**src/rtl/sync_pkt_fifo_if.sv**
```systemverilog
// Valid/ready bundle for sync_pkt_fifo: write side, read side and status flags.
// The FIFO is the slave; the producer/consumer environment holds the master view.
interface sync_pkt_fifo_if #(
   parameter int SIZE     = 16,
   parameter int DAT_BITS = 8
);
   localparam int ABITS = $clog2(SIZE);

   logic                i_flush;
   logic                i_val;
   logic [DAT_BITS-1:0] i_dat;
   logic                i_eop;
   logic                i_err;
   logic                o_rdy;
   logic                o_full;
   logic                o_afull;
   logic                o_val;
   logic [DAT_BITS-1:0] o_dat;
   logic                o_eop;
   logic                i_rdy;
   logic                o_emp;
   logic                o_aemp;
   logic [ABITS:0]      o_wrds;
   logic                o_drop;

   modport slave (
      input  i_flush, i_val, i_dat, i_eop, i_err, i_rdy,
      output o_rdy, o_full, o_afull, o_val, o_dat, o_eop, o_emp, o_aemp, o_wrds, o_drop
   );

   modport master (
      output i_flush, i_val, i_dat, i_eop, i_err, i_rdy,
      input  o_rdy, o_full, o_afull, o_val, o_dat, o_eop, o_emp, o_aemp, o_wrds, o_drop
   );
endinterface

```
**src/rtl/sync_pkt_fifo.sv**
```systemverilog
// Single-clock FIFO with flags, flush and optional store-and-forward packet mode.
// Packet mode exposes only committed packets; errored or oversize packets are discarded.
module sync_pkt_fifo #(
   parameter int SIZE     = 16,
   parameter int DAT_BITS = 8,
   parameter bit PKT_MODE = 1'b0,
   parameter int AFULL    = SIZE - 2,
   parameter int AEMP     = 1
) (
   input  logic           i_clk,
   input  logic           i_rst,
   sync_pkt_fifo_if.slave bus
);
   localparam int ABITS = $clog2(SIZE);
   localparam int PW    = ABITS + 1;
   localparam logic [PW-1:0] SIZE_P  = PW'(SIZE);
   localparam logic [PW-1:0] AFULL_P = PW'(AFULL);
   localparam logic [PW-1:0] AEMP_P  = PW'(AEMP);

   logic [DAT_BITS:0] mem [SIZE];
   logic [PW-1:0]     wr_ptr, wr_cmt, rd_ptr;
   logic [PW-1:0]     wr_ptr_n, wr_cmt_n, rd_ptr_n;
   logic [PW-1:0]     used, rdbl;
   logic              drop, drop_n, drop_pls, drop_pls_n;
   logic              full, wr_acc, rd_acc, ovf, bad_eop, store;

   assign used = wr_ptr - rd_ptr;
   assign rdbl = wr_cmt - rd_ptr;
   assign full = (used == SIZE_P);

   assign bus.o_rdy   = ~i_rst && (drop || !full);
   assign bus.o_full  = full;
   assign bus.o_afull = (used >= AFULL_P);
   assign bus.o_val   = (rdbl != '0);
   assign bus.o_emp   = (rdbl == '0);
   assign bus.o_aemp  = (rdbl <= AEMP_P);
   assign bus.o_wrds  = rdbl;
   assign bus.o_drop  = drop_pls;
   assign {bus.o_eop, bus.o_dat} = mem[rd_ptr[ABITS-1:0]];

   assign wr_acc = bus.i_val && bus.o_rdy;
   assign rd_acc = bus.o_val && bus.i_rdy;
   // Whole array filled by one uncommitted packet: it can never complete, so discard it.
   assign ovf     = PKT_MODE && full && (wr_cmt == rd_ptr) && !drop;
   assign bad_eop = PKT_MODE && wr_acc && bus.i_eop && bus.i_err && !drop;
   assign store   = wr_acc && !drop && !bad_eop && !bus.i_flush;

   always_comb begin
      wr_ptr_n   = wr_ptr;
      wr_cmt_n   = wr_cmt;
      rd_ptr_n   = rd_ptr;
      drop_n     = drop;
      drop_pls_n = 1'b0;
      if (rd_acc)
         rd_ptr_n = rd_ptr + 1'b1;
      if (ovf) begin
         drop_n   = 1'b1;
         wr_ptr_n = wr_cmt;
      end else if (drop) begin
         // Beats are swallowed until the packet's eop arrives.
         if (wr_acc && bus.i_eop) begin
            drop_n     = 1'b0;
            drop_pls_n = 1'b1;
         end
      end else if (bad_eop) begin
         wr_ptr_n   = wr_cmt;
         drop_pls_n = 1'b1;
      end else if (wr_acc) begin
         wr_ptr_n = wr_ptr + 1'b1;
         if (!PKT_MODE || bus.i_eop)
            wr_cmt_n = wr_ptr + 1'b1;
      end
      if (bus.i_flush) begin
         wr_ptr_n   = '0;
         wr_cmt_n   = '0;
         rd_ptr_n   = '0;
         drop_n     = 1'b0;
         drop_pls_n = 1'b0;
      end
   end

   always_ff @(posedge i_clk or posedge i_rst) begin
      if (i_rst) begin
         wr_ptr   <= '0;
         wr_cmt   <= '0;
         rd_ptr   <= '0;
         drop     <= 1'b0;
         drop_pls <= 1'b0;
      end else begin
         wr_ptr   <= wr_ptr_n;
         wr_cmt   <= wr_cmt_n;
         rd_ptr   <= rd_ptr_n;
         drop     <= drop_n;
         drop_pls <= drop_pls_n;
      end
   end

   always_ff @(posedge i_clk or posedge i_rst) begin
      if (i_rst) begin
         for (int i = 0; i < SIZE; i++)
            mem[i] <= '0;
      end else if (store) begin
         mem[wr_ptr[ABITS-1:0]] <= {bus.i_eop, bus.i_dat};
      end
   end
endmodule

```
**src/flat_wrapper.sv**
```systemverilog
// flat-port wrapper written by rule: the top's interface ports become plain ports
module sync_pkt_fifo_flat 
#(
   parameter int SIZE     = 16,
   parameter int DAT_BITS = 8,
   parameter bit PKT_MODE = 1'b0,
   parameter int AFULL    = SIZE - 2,
   parameter int AEMP     = 1
)
  (i_clk, i_rst, bus_i_flush, bus_i_val, bus_i_dat, bus_i_eop, bus_i_err, bus_i_rdy, bus_o_rdy, bus_o_full, bus_o_afull, bus_o_val, bus_o_dat, bus_o_eop, bus_o_emp, bus_o_aemp, bus_o_wrds, bus_o_drop);
  sync_pkt_fifo_if #(.SIZE(SIZE), .DAT_BITS(DAT_BITS)) bus_i ();
  input  logic i_clk;
  input  logic i_rst;
  input wire logic [$bits(bus_i.i_flush)-1:0] bus_i_flush;
  input wire logic [$bits(bus_i.i_val)-1:0] bus_i_val;
  input wire logic [$bits(bus_i.i_dat)-1:0] bus_i_dat;
  input wire logic [$bits(bus_i.i_eop)-1:0] bus_i_eop;
  input wire logic [$bits(bus_i.i_err)-1:0] bus_i_err;
  input wire logic [$bits(bus_i.i_rdy)-1:0] bus_i_rdy;
  output wire logic [$bits(bus_i.o_rdy)-1:0] bus_o_rdy;
  output wire logic [$bits(bus_i.o_full)-1:0] bus_o_full;
  output wire logic [$bits(bus_i.o_afull)-1:0] bus_o_afull;
  output wire logic [$bits(bus_i.o_val)-1:0] bus_o_val;
  output wire logic [$bits(bus_i.o_dat)-1:0] bus_o_dat;
  output wire logic [$bits(bus_i.o_eop)-1:0] bus_o_eop;
  output wire logic [$bits(bus_i.o_emp)-1:0] bus_o_emp;
  output wire logic [$bits(bus_i.o_aemp)-1:0] bus_o_aemp;
  output wire logic [$bits(bus_i.o_wrds)-1:0] bus_o_wrds;
  output wire logic [$bits(bus_i.o_drop)-1:0] bus_o_drop;
  assign bus_i.i_flush = bus_i_flush;
  assign bus_i.i_val = bus_i_val;
  assign bus_i.i_dat = bus_i_dat;
  assign bus_i.i_eop = bus_i_eop;
  assign bus_i.i_err = bus_i_err;
  assign bus_i.i_rdy = bus_i_rdy;
  assign bus_o_rdy = bus_i.o_rdy;
  assign bus_o_full = bus_i.o_full;
  assign bus_o_afull = bus_i.o_afull;
  assign bus_o_val = bus_i.o_val;
  assign bus_o_dat = bus_i.o_dat;
  assign bus_o_eop = bus_i.o_eop;
  assign bus_o_emp = bus_i.o_emp;
  assign bus_o_aemp = bus_i.o_aemp;
  assign bus_o_wrds = bus_i.o_wrds;
  assign bus_o_drop = bus_i.o_drop;
  sync_pkt_fifo #(.SIZE(SIZE), .DAT_BITS(DAT_BITS), .PKT_MODE(PKT_MODE), .AFULL(AFULL), .AEMP(AEMP)) u_core (.i_clk(i_clk), .i_rst(i_rst), .bus(bus_i));
endmodule
```
**config.mk**
```make
export PLATFORM = asap7
export DESIGN_NAME = sync_pkt_fifo_flat
export DESIGN_NICKNAME = d
export VERILOG_FILES = /design/src/rtl/sync_pkt_fifo_if.sv /design/src/rtl/sync_pkt_fifo.sv /design/src/flat_wrapper.sv
export SDC_FILE = /design/constraint.sdc
export NUM_CORES = 1
export LEC_CHECK = 0
export BUFFER_PORTS_ARGS = -buffer_cell BUFx2_ASAP7_75t_R
export CAP_MARGIN = 20
export CELL_PAD_IN_SITES_DETAIL_PLACEMENT = 2
export CELL_PAD_IN_SITES_GLOBAL_PLACEMENT = 2
export CORE_AREA = 1 1 25.4 15.9
export CORNER = BC
export CTS_BUF_LIST = BUFx8_ASAP7_75t_R
export DETAILED_ROUTE_END_ITERATION = 10
export DIE_AREA = 0 0 26.4 16.9
export PLACE_DENSITY_LB_ADDON = 0.1
export SYNTH_ARGS = -nofsm -noshare
export SYNTH_HDL_FRONTEND = slang
export SYNTH_SLANG_ARGS = --single-unit
```
**constraint.sdc**
```tcl
# times in ps, capacitances in fF
create_clock -name i_clk -period 1310 [get_ports i_clk]
set_clock_uncertainty 5 [all_clocks]
set_input_delay 65.5 -clock i_clk [delete_from_list [all_inputs] [get_ports i_clk]]
set_output_delay 65.5 -clock i_clk [all_outputs]
set_load 2 [all_outputs]
```
Yosys cells after proc, flatten, opt, wreduce, memory -nomap -nowiden
Cells that the tools add are included.

Register bits after elaboration: 156. Word-level logic and storage cells: 66.

Equality and inequality tests: 2. Bitwise operators: 3. $add $sub $neg: 3. Mux-type cells: 17. Magnitude comparators: 5. Reductions and logical operators: 16.

Operator list (number): 144-bit bitwise mux (1); 9-bit binary-select mux with 4-bit select (1); 9-bit demux with 4-bit select (1); 9-bit two-way mux (3); 5-bit two-way mux (5); 5-bit by 1-bit adder with 5-bit output, second input constant (2); 5-bit >= comparator, second input constant (2); 4-bit NOT with 5-bit output (2); 1-bit logical AND (7); 1-bit two-way mux (6); 5-bit equality test, second input constant (1); 5-bit by 4-bit >= comparator with 1-bit output, second input constant (1); 5-bit by 1-bit <= comparator with 1-bit output, second input constant (1); 5-bit logical NOT (1); 5-bit by 1-bit less-than comparator with 1-bit output, second input constant (1); 5-bit nonzero test (1); 5-bit subtractor (1); 2-bit nonzero test (2); 1-bit logical NOT (3); 2-bit inequality test, second input constant (1); 2-bit AND reduction (1); 1-bit logical OR (1); 1-bit NOT (1).

Logic depth before layout (Yosys ltp)
Gate-level depths: netlist of the first run.

Depth after elaboration: 10. Gate-level depth with buffers: 13.

Least setup slack after synthesis of the first run
OpenSTA, ideal clock, no wires.

Path type: input to register. From: input port i_rst. To: register u_core.mem[72] (netlist name). Setup slack: 709.5 ps. Stages on the path: 8. Data arrival time: 580.8 ps. Path buffers: 2. Setup time: 14.7 ps. Cell sequence: INVx1 > AND2x2 > NAND2x1 > BUFx2 > AOI211x1 > BUFx3 > NAND2x2 > OA21x2.

Longest elaborated chain between the ends: 5.

Ends and longest elaborated chain: from (decl) (line flat_wrapper.sv:13) `input logic i_rst;`; 1-bit NOT (line sync_pkt_fifo.sv:31) `assign bus.o_rdy = ~i_rst && (drop || !full);`; 1-bit logical AND (line sync_pkt_fifo.sv:31); 1-bit logical AND (line sync_pkt_fifo.sv:41) `assign wr_acc = bus.i_val && bus.o_rdy;`; 1-bit logical AND (2 in a row) (line sync_pkt_fifo.sv:46) `assign store = wr_acc && !drop && !bad_eop && !bus.i_flush;`; to (signal, indexed assignment) (line sync_pkt_fifo.sv:103) `mem[wr_ptr[ABITS-1:0]] <= {bus.i_eop, bus.i_dat};`; to (decl) (line sync_pkt_fifo.sv:20) `logic [DAT_BITS:0] mem [SIZE];`.

No other way between the ends. A chain may end at the register's enable or synchronous reset.

Worst setup path in the final report of the first run
From: register u_core.rd_ptr[3]. To: register u_core.mem[50] (netlist name).

Longest elaborated chain between the ends: 8.

Ends and longest elaborated chain: from (decl) (line sync_pkt_fifo.sv:21) `logic [PW-1:0] wr_ptr, wr_cmt, rd_ptr;`; from (signal assigned) (line sync_pkt_fifo.sv:92) `rd_ptr <= rd_ptr_n;`; 5-bit subtractor (line sync_pkt_fifo.sv:27) `assign used = wr_ptr - rd_ptr;`; 5-bit equality test (line sync_pkt_fifo.sv:29) `assign full = (used == SIZE_P);`; 1-bit logical NOT (line sync_pkt_fifo.sv:31); 1-bit logical OR (line sync_pkt_fifo.sv:31); 1-bit logical AND (line sync_pkt_fifo.sv:31); 1-bit logical AND (line sync_pkt_fifo.sv:41); 1-bit logical AND (2 in a row) (line sync_pkt_fifo.sv:46).

No other way between the ends.

==> results of run 1 <==
[power by group through the flow]
stage	clock [mW]	sequential [mW]	combinational, mW
detailed placement	0	0.169	0.177
CTS	0.147	0.166	0.178
floorplan	0	0.169	0.149
finish	0.146	0.166	0.178
global route	0.153	0.166	0.187
global placement	0	0.169	0.176
[state kept, by name (all words and copies together), names as in the netlist]
| register | cells |
|---|---|
| u_core.rd_ptr | 5 |
| u_core.wr_ptr | 5 |
| u_core.mem | 144 |
| u_core.drop | 1 |
| u_core.bus.o_drop | 1 |
[placed cells by master, fill, tap and decap left out, types with 5 or more instances in the layout]
master | netlist | layout
DFFASRHQNx1 | 156 | 156
TIEHIx1 | 1 | 156
OA21x2 | 154 | 154
NAND2x1 | 142 | 142
AO21x1 | 131 | 131
INVx1 | 127 | 126
OA211x2 | 65 | 65
BUFx2 | 71 | 34
OR3x1 | 27 | 27
AND3x1 | 17 | 17
BUFx8 | 0 | 17
AND2x2 | 12 | 12
NOR2x1 | 12 | 12
NAND2x2 | 8 | 8
XNOR2x2 | 7 | 7
OR4x1 | 7 | 7
AOI211x1 | 6 | 6
INVx3 | 0 | 5
[per-layer routing]
| layer | wire length, um | track usage | share of wire |
|---|---|---|---|
| M2 | 1710 | 0.263 | 0.49 |
| M3 | 1570 | 0.174 | 0.45 |
| M4 | 180 | 0.0177 | 0.051 |
| M5 | 46 | 0.0160 | 0.013 |
| M6 | 0 | 0 | 0 |
| M7 | 0 | 0 | 0 |
[final cells by class]
class                      instances  area share
multi-input combinational        610       0.420
clock buffer                      17      0.0207
clock inverter                    15      0.0139
inverter                         128      0.0394
sequential                       156       0.412
tap                              108      0.0220
timing repair buffer              41      0.0240
tie                              156      0.0476
[stage by stage]
step	utilization	cells	worst slack [ps]	cell area [um^2]
floorplan	-	1127	710	138
global placement	0.389	1198	808	138
detailed placement	0.390	1199	809	138
CTS	0.404	1231	805	143
global route	0.404	1231	779	143
finish	0.404	1231	805	143
[worst max-delay path, stage by stage, from the launching register on]
cell and delay, ps:
DFFASRHQNx1 101, INVx1 89, AOI22x1 24, AO221x1 32, AND5x2 43, AOI211x1 80
NAND2x1 67, OA21x2 27
[how the worst min path moves through the flow]
stage	start	to	slack (ps)	depth (start not counted)
2_1_floorplan	u_core.drop$_DFF_PP0_	u_core.drop$_DFF_PP0_	40	1
3_3_place_gp	u_core.drop$_DFF_PP0_	u_core.drop$_DFF_PP0_	43	1
3_5_place_dp	u_core.drop$_DFF_PP0_	u_core.drop$_DFF_PP0_	43	1
4_1_cts	bus_i_flush	u_core.drop$_DFF_PP0_	30	2
5_1_grt	i_rst	u_core.bus.o_drop$_DFF_PP0_	32	2
6_report	bus_i_flush	u_core.drop$_DFF_PP0_	33	2
[cells by family after synthesis]
logic type / Yosys count
compound gates: 367
simple gates: 232
other cells: 1
fa+ha+maj: 2
buf+inv: 205
xor+xnor: 9
flops: 156
==> summary.txt, run 1 <==
Outcome
  – Status: finished, final reports clean

STA
  – Final hold violations: 0
  – Rel. slew slack: 0.274
  – Worst-Margin Slew: ~230 ps
  – Setup TNS: 0 ps
  – RSZ-0062 raised after global routing: false
  – Hold Slack: between 30 and 40 ps
  – FMAX: approximately 2 GHz
  – # setup viols final: 0
  – Max-slew violation count: 0
  – Tmin final: 505 ps
  – Period utilisation layout: 0.385

Final layout
  – Fillcell total: about 2200
  – Multi-input logic area: between 60 and 70 um^2
  – Fin nets: ~1100
  – Antenna Diode Count: 0
  – Area Growth Syn to Fin: 9.57%
  – Fraction of layout cells with a size suffix above 1: 0.291
  – Storage element area: just under 60 um^2

Power
  – Share of total power in sequential cells: 0.338
  – Static leakage: ~79 nW
  – Pwr dens: 3420 nW/um^2
  – Sw Share: 0.369
  – Maximum vdd drop: around 820 uV
  – Overall power: ~0.49 mW
  – Combinational power share: 0.364
  – Psw: 0.181 mW
  – Clock power frac: 0.298
  – Int Power: approximately 0.31 mW

Place
  – Port buffer count: 34
  – Post-DP HPWL: roughly 2.2 mm
  – Final GP Congestion: approximately 0.55

Setup path
  – Reg2reg path depth: 7
  – R2r setup slk: about 810 ps
  – Critical path endpoint category: flop
  – Critical Path AT: about 540 ps
  – Worst setup startpoint: u_core.rd_ptr[3]$_DFFE_PP0P_
  – Crit path launch type: flop
  – Reg2Reg Capture Point: u_core.mem[50]$_DFFE_PP0P_
  – Kind of critical path: flop to flop
  – Worst EP required: roughly 1300 ps
  – Worst Path Max Fanout: 24
  – Worst Setup EP: u_core.mem[50]$_DFFE_PP0P_
  – Reg-to-Reg Start: u_core.rd_ptr[3]$_DFFE_PP0P_

Drt
  – Initial DRC Count: 260
  – Via density: about 7.8
  – Pre-Repair DR Iteration Count: 3
  – DR WL/cell: around 2.8 um
  – DRT antenna net count: 0
  – DRC Markers: 0
  – Via Count: about 9600
  – Final wirelength: 3.50 mm

Logic synthesis
  – Post-synth top area cell: DFFASRHQNx1
  – Complex-gate fraction of the synthesized area: 0.285
  – Count leader, synth: DFFASRHQNx1
  – Xor/xnor cell area share of the yosys netlist: 0.0113
  – Post-synth cell types: 33
  – Synth Flop Type: DFFASRHQNx1
  – Share of the synthesized area in the top cell type: 0.452
  – Syn_area_per_cell: ~0.13 um^2
  – Adder-cell area share of the yosys netlist: 0.00256
  – Synth top area cells: DFFASRHQNx1, OA21x2, NAND2x1
  – Largest family of logic cells by synthesized area: compound AO/OA/AOI/OAI gates
  – Asr flop ratio synth: 1.00
  – Seq/Total Area, Yosys: 0.452
  – Cell count after synthesis: 972
  – Fraction of the mapped netlist area in simple logic gates: 0.161
  – #FFs+latches synth: 156
  – Synth Cell Area: approximately 130 um^2
  – Yosys warning total: 1
  – Synth cell count leaders: DFFASRHQNx1, OA21x2, NAND2x1

Global routing
  – First-pass GRT wire length: ~5.2 mm
  – GRT Total Usage: 0.0960
  – Vias in the first global route: about 8300
  – Pin count of the biggest net entering global routing: 75
  – GRT overflow: 0

CTS
  – # hold bufs at CTS: 0
  – CTS clk-pin slew, worst paths: about 15 ps
  – H-tree depth: 4
  – Post_cts resized: 0
  – Sink Count: around 160
  – CTS buffer count: 17
  – Clock root cell: BUFx8
  – CTS tree: built
  – Worst-Skew Late Latency: between 50 and 60 ps
  – Clock Path Buffers: 2
  – Setup Fix Bufs, Post-CTS: 0

Floorplanning
  – I/O pin count: 36
  – CORE AREA: between 300 and 400 um^2
  – # rows: between 50 and 60
  – Die Y: about 17 um
  – Initial Util: 0.368
  – Die extent in x: roughly 26 um
  – Die footprint: 446 um^2

Job
  – MaxCap Viol Count: 0

Hold path
  – Hold Crit Class: input port to flop
Note: power is estimated with default switching activity, not from simulation.
==> run 2, diff against run 1 <==
clock period = 500 ps   (was 1310 ps; I/O delays follow)
==> run 2 against run 1 <==
Sequential share of layout area did not move. Count of clock-buffer cells in the layout is 2 higher. Highest routed layer unchanged. Cell count increased by 0.73%. The flow now finishes with violations (hold timing). Die area did not move. Global-route usage about the same. First-iteration DRC count is 11% lower.
==> summary.txt, run 2 (synthesized netlist as in run 1, its figures left out) <==
Setup path
  – Reg-to-Reg Start: u_core.rd_ptr[2]$_DFFE_PP0P_
  – Worst setup startpoint: u_core.rd_ptr[2]$_DFFE_PP0P_
  – Critical Path AT: 452 ps
  – Worst Setup EP: u_core.mem[104]$_DFFE_PP0P_
  – Crit-path cells: INVx1 -> AOI22x1 -> AO221x1 -> AND5x2 -> AOI211x1 -> BUFx3 -> NAND2x1 -> OA21x2
  – Worst Path Max Fanout: 41
  – Critical path endpoint category: flop
  – R2r setup slk: between 70 and 80 ps
  – Reg2reg path depth: 8
  – CP peak stage delay: about 86 ps
  – Crit path launch type: flop
  – Slowest CP cell: DFFASRHQNx1
  – Kind of critical path: flop to flop
  – Reg2Reg Capture Point: u_core.mem[104]$_DFFE_PP0P_
  – Worst EP required: about 530 ps

Final layout
  – Most frequent cells in the layout: DFFASRHQNx1, TIEHIx1, OA21x2, NAND2x1, AO21x1
  – Fraction of layout cells with a size suffix above 1: 0.297
  – Area Growth Syn to Fin: 9.57%
  – Max reg flops: approximately 140
  – Antenna Diode Count: 0
  – Leading registers by flop count: u_core.mem (144), u_core.rd_ptr (5), u_core.wr_ptr (5)
  – Top reg by flops: u_core.mem
  – Fin nets: between 1000 and 1500
  – Fin util: 0.404

Power
  – Static leakage: slightly below 80 nW
  – Pwr dens: approximately 9000 nW/um^2
  – Overall power: ~1.3 mW
  – Maximum vdd drop: around 2300 uV

Drt
  – DRC Markers: 0
  – Pre-Repair DR Iteration Count: 4
  – DRT antenna net count: 0
  – DR WL/cell: between 2 and 3 um
  – Routed wire length on M3: 1.55 mm
  – Final wirelength: between 3 and 4 mm
  – Initial DRC Count: roughly 230
  – Via density: 7.71
  – Via Count: 9557
  – M2 Wirelength: around 1.7 mm
  – WL M4: 198 um

STA
  – # setup viols final: 0
  – Max-slew violation count: 0
  – Worst-Margin Slew: 236 ps
  – Tmin final: approximately 420 ps
  – FMAX: 2.37 GHz
  – Period utilisation layout: 0.842
  – Final worst slack: about 79 ps
  – RSZ-0062 raised after global routing: false
  – Rel. slew slack: 0.263
  – Setup TNS: 0 ps
  – Hold Slack: -3.66 ps
  – Final hold violations: 8

CTS
  – Post_cts resized: 0
  – CTS clk-pin slew, worst paths: between 10 and 15 ps
  – Worst-Skew Late Latency: between 50 and 60 ps
  – H-tree depth: 4
  – CTS tree: built
  – Clock root cell: BUFx8
  – Sink Count: around 160
  – Clock Path Buffers: 2
  – CTS buffer count: 17

Floorplanning
  – Die Y: 16.9 um
  – Die footprint: approximately 450 um^2
  – CORE AREA: around 360 um^2
  – Initial Util: 0.368
  – # rows: 54
  – Die extent in x: about 26 um
  – I/O pin count: 36

Place
  – Post-DP HPWL: between 2 and 2.5 mm
  – Port buffer count: 34
  – Final GP Congestion: approximately 0.55
  – Pre-CTS setup slack: ~85 ps

Outcome
  – Violated checks: hold timing
  – Status: complete, but fails checks

Global routing
  – Pin count of the biggest net entering global routing: 120
  – Vias in the first global route: about 8600
  – GRT overflow: 0
  – First-pass GRT wire length: slightly above 5 mm
  – GRT Total Usage: 0.0961

Hold path
  – Hold Crit Class: input port to asynchronous set/reset pin

Job
  – MaxCap Viol Count: 0
run 2: power by group:
| part | internal [mW] | switching (mW) |
|---|---|---|
| Combinational | 0.230 | 0.243 |
| Sequential | 0.409 | 0.0222 |
| Clock | 0.186 | 0.197 |
| Total | 0.825 | 0.462 |
run 2: worst max-delay path: cells and delay by family, from the launching register on:
family                 cells  cell delay, ps
buffers and inverters      2              93
AOI/OAI and AO/OA          4             101
and+or+nand+nor            2             103
DFF                        1              86
run 2: final cells by class:
| cell class | instances | area [um^2] |
|---|---|---|
| clock buffer | 19 | 3.32 |
| sequential | 156 | 59.1 |
| tie | 156 | 6.82 |
| inverter | 128 | 5.64 |
| multi-input combinational | 610 | 60.2 |
| fill | 2184 | 212 |
| tap | 108 | 3.15 |
| clock inverter | 13 | 1.09 |
| timing repair buffer | 50 | 3.99 |
run 2: worst min-delay path by stage:
stage | from | end | slack (ps) | cells past startpoint
2_1_floorplan | bus_i_dat[1] | u_core.mem[100]$_DFFE_PP0P_ | 25 | 1
3_3_place_gp | u_core.drop$_DFF_PP0_ | u_core.drop$_DFF_PP0_ | 42 | 1
3_5_place_dp | u_core.drop$_DFF_PP0_ | u_core.drop$_DFF_PP0_ | 43 | 1
4_1_cts | i_rst | u_core.bus.o_drop$_DFF_PP0_ | 3 | 4
5_1_grt | i_rst | u_core.bus.o_drop$_DFF_PP0_ | 0.3 | 3
6_report | i_rst | u_core.drop$_DFF_PP0_ | -4 | 3
run 2: metal layers:
metal  up-vias  part of all wire  track usage
M5           0             0.018       0.0194
M3         376              0.44        0.174
M2        5752              0.48        0.260
M1        3369                 -            -
M6           0                 0            0
M7           -                 0            0
M4          60             0.057       0.0176
run 2: per-stage QoR:
stage                     instances  cell area, um^2
final                          1240              143
after global routing           1240              143
after CTS                      1240              143
after detailed placement       1204              139
after global placement         1204              139
after floorplan                1127              138
run 2: repair_timing:
| action | in CTS | in global routing |
|---|---|---|
| setup buffers | 0 | 0 |
| setup endpoints to repair | 0 | 0 |
| hold buffers | 4 | 0 |
| endpoints found under the hold margin | 3 | 0 |
==> run 3, diff against run 2 <==
ABC_AREA = 1   (was default)
CORE_AREA = 1 1 27.2 17   (was 1 1 25.4 15.9)
DIE_AREA = 0 0 28.2 18   (was 0 0 26.4 16.9)
clock period = 400 ps   (was 500 ps; I/O delays follow)
==> run 3 against run 2 <==
The run now ends clean. Utilization is 0.52 points lower. Setup slack worse by 67 ps. Routed wire length rose by 16%. First-iteration DRC count is 38% lower. Cell count rose by 19%. Largest power group unchanged. Highest routed layer unchanged.
==> summary.txt, run 3 <==
Drt
  – Via density: 7.10
  – Via Count: between 10000 and 15000
  – Final wirelength: 4.07 mm
  – Pre-Repair DR Iteration Count: 4
  – DR WL/cell: 2.75 um
  – Initial DRC Count: ~140
  – DRT antenna net count: 0
  – DRC Markers: 0

Logic synthesis
  – Synth cell count leaders: NOR2x1, INVx1, DFFASRHQNx1
  – Post-synth cell types: 37
  – Cell count after synthesis: 1174
  – Syn_area_per_cell: ~0.13 um^2
  – Seq/Total Area, Yosys: 0.393
  – Post-synth top area cell: DFFASRHQNx1
  – Synth top area cells: DFFASRHQNx1, NOR2x1, AOI21x1
  – Asr flop ratio synth: 1.00
  – Synth Cell Area: approximately 150 um^2
  – Yosys warning total: 1
  – #FFs+latches synth: ~160
  – Share of the synthesized area in the top cell type: 0.393
  – Count leader, synth: NOR2x1
  – Synth Flop Type: DFFASRHQNx1

Power
  – Pwr dens: between 9000 and 10000 nW/um^2
  – Static leakage: 76.1 nW
  – Maximum vdd drop: about 2800 uV
  – Overall power: 1.56 mW

Setup path
  – Crit path launch type: flop
  – Critical Path AT: roughly 420 ps
  – Reg2reg path depth: 13
  – Reg2Reg Capture Point: u_core.mem[126]$_DFFE_PP0P_
  – Worst Setup EP: u_core.mem[126]$_DFFE_PP0P_
  – Critical path endpoint category: flop
  – Worst Path Max Fanout: 63
  – Kind of critical path: flop to flop
  – R2r setup slk: approximately 11 ps
  – Reg-to-Reg Start: u_core.rd_ptr[0]$_DFFE_PP0P_
  – Worst EP required: approximately 430 ps
  – Worst setup startpoint: u_core.rd_ptr[0]$_DFFE_PP0P_

Floorplanning
  – Initial Util: 0.368
  – Die Y: ~18 um
  – I/O pin count: 36
  – Die extent in x: around 28 um
  – CORE AREA: just over 400 um^2
  – Die footprint: roughly 500 um^2
  – # rows: 58

STA
  – Setup TNS: 0 ps
  – # setup viols final: 0
  – Worst-Margin Slew: roughly 200 ps
  – Rel. slew slack: 0.391
  – Tmin final: ~390 ps
  – RSZ-0062 raised after global routing: false
  – Max-slew violation count: 0
  – Period utilisation layout: 0.971
  – FMAX: around 2.6 GHz
  – Final hold violations: 0

Final layout
  – Area Growth Syn to Fin: 8.32%
  – Top reg by flops: u_core.mem
  – Fin nets: 1336
  – Antenna Diode Count: 0
  – Leading registers by flop count: u_core.mem (144), u_core.rd_ptr (5), u_core.wr_ptr (5)
  – Max reg flops: around 140
  – Most frequent cells in the layout: NOR2x1, INVx1, DFFASRHQNx1, TIEHIx1, AOI21x1
  – Fraction of layout cells with a size suffix above 1: 0.104
  – Fin util: 0.399
  – Commonest non-fill, non-tap cell in the layout: NOR2x1

CTS
  – CTS buffer count: 17
  – Worst-Skew Late Latency: 50 ps
  – Sink Count: 156
  – Clock Path Buffers: 2
  – H-tree depth: 4
  – CTS clk-pin slew, worst paths: roughly 16 ps
  – CTS tree: built
  – Setup Fix Bufs, Post-CTS: 0
  – Clock root cell: BUFx8

Place
  – Post-DP HPWL: 2.61 mm
  – Port buffer count: 34
  – Final GP Congestion: 0.548

Global routing
  – First-pass GRT wire length: about 6.0 mm
  – GR Util M4: 0.0172
  – M2 Use GR: 0.269
  – GR M3 Demand/Resource: 0.184
  – Vias in the first global route: 9493
  – GRT overflow: 0
  – GRT Total Usage: 0.0988
  – GR peak layer: M2
  – Pin count of the biggest net entering global routing: slightly below 80

Hold path
  – Hold Crit Class: input port to flop

Job
  – MaxCap Viol Count: 0

Outcome
  – Status: finished, final reports clean
==> run 3: cell types whose count changed after synthesis, moves of 9 or more <==
| cell | change |
|---|---|
| NAND3x1 | +18 |
| NOR2x2 | +11 |
| INVx1 | +37 |
| OR3x1 | -27 |
| OA21x2 | -142 |
| NOR2x1 | +305 |
| OA211x2 | -65 |
| BUFx2 | -20 |
| AOI21x1 | +147 |
| BUFx3 | +13 |
| NAND2x1 | -108 |
| AO22x1 | +9 |
==> run 3: worst min path at each step <==
| stage | endpoint | from | slack, ps | cells after the start |
|---|---|---|---|---|
| 2_1_floorplan | u_core.bus.o_drop$_DFF_PP0_ | bus_i_val | 21 | 1 |
| 3_3_place_gp | u_core.drop$_DFF_PP0_ | bus_i_val | 37 | 3 |
| 3_5_place_dp | u_core.drop$_DFF_PP0_ | bus_i_val | 38 | 3 |
| 4_1_cts | u_core.rd_ptr[0]$_DFFE_PP0P_ | bus_i_rdy | 0.6 | 4 |
| 5_1_grt | u_core.rd_ptr[4]$_DFFE_PP0P_ | bus_i_flush | 2 | 4 |
| 6_report | u_core.rd_ptr[4]$_DFFE_PP0P_ | bus_i_flush | 2 | 4 |
==> run 3: power breakdown <==
part / switching [mW] / total (mW) / internal (mW)
clock: 0.258 / 0.475 / 0.216
combinational: 0.368 / 0.603 / 0.235
sequential: 0.0337 / 0.482 / 0.448
==> run 3: what timing repair did <==
action,CTS,global route
gates resized for setup,0,0
hold buffers,6,1
endpoints found under the hold margin,32,3
==> run 3: layout make-up <==
type                    count  area (um^2)
well taps                 146         4.26
clock buffers              17         2.97
repair buffers             62         5.41
fillers                  2575          246
flip-flops and latches    156         59.1
multi-input cells         758         75.2
clock inverters            15         1.78
inverters                 169         7.58
tie cells                 156         6.82
==> run 3: per-layer routing <==
metal	wire, um	share of wire	up-vias
M6	0	0	0
M5	44	0.011	0
M3	1840	0.45	377
M2	1970	0.49	6260
M7	0	0	-
M1	-	-	3821
M4	210	0.052	49
==> run 3: logic make-up after synthesis <==
group           after synthesis  share of synthesized area
buf+inv                     259                      0.108
xor+xnor                      9                    0.00968
flops                       156                      0.393
other cells                   1                   0.000290
fa+ha+maj                     1                    0.00136
simple gates                419                      0.258
compound gates              329                      0.230
==> run 3: stage by stage <==
stage	instance area, um^2	hold WS, ps	cells	setup WS (ps)
after floorplan	157	20.7	1329	52.5
final	163	2.41	1479	11.5
after CTS	163	0.576	1478	37.7
after global routing	163	2.28	1479	0.899
after detailed placement	158	38.0	1440	41.4
after global placement	158	37.3	1440	44.0
==> run 3: critical path: stages, from the launching register on <==
cell and delay [ps]:
DFFASRHQNx1 54, INVx4 26, NAND2x2 14, FAx1 18, INVx1 15, NAND2x1 14
AOI21x1 11, XOR2x2 31, NOR3x1 15, OR4x1 40, NOR2x2 24, BUFx24 26
AOI21x1 18, NOR2x1 10
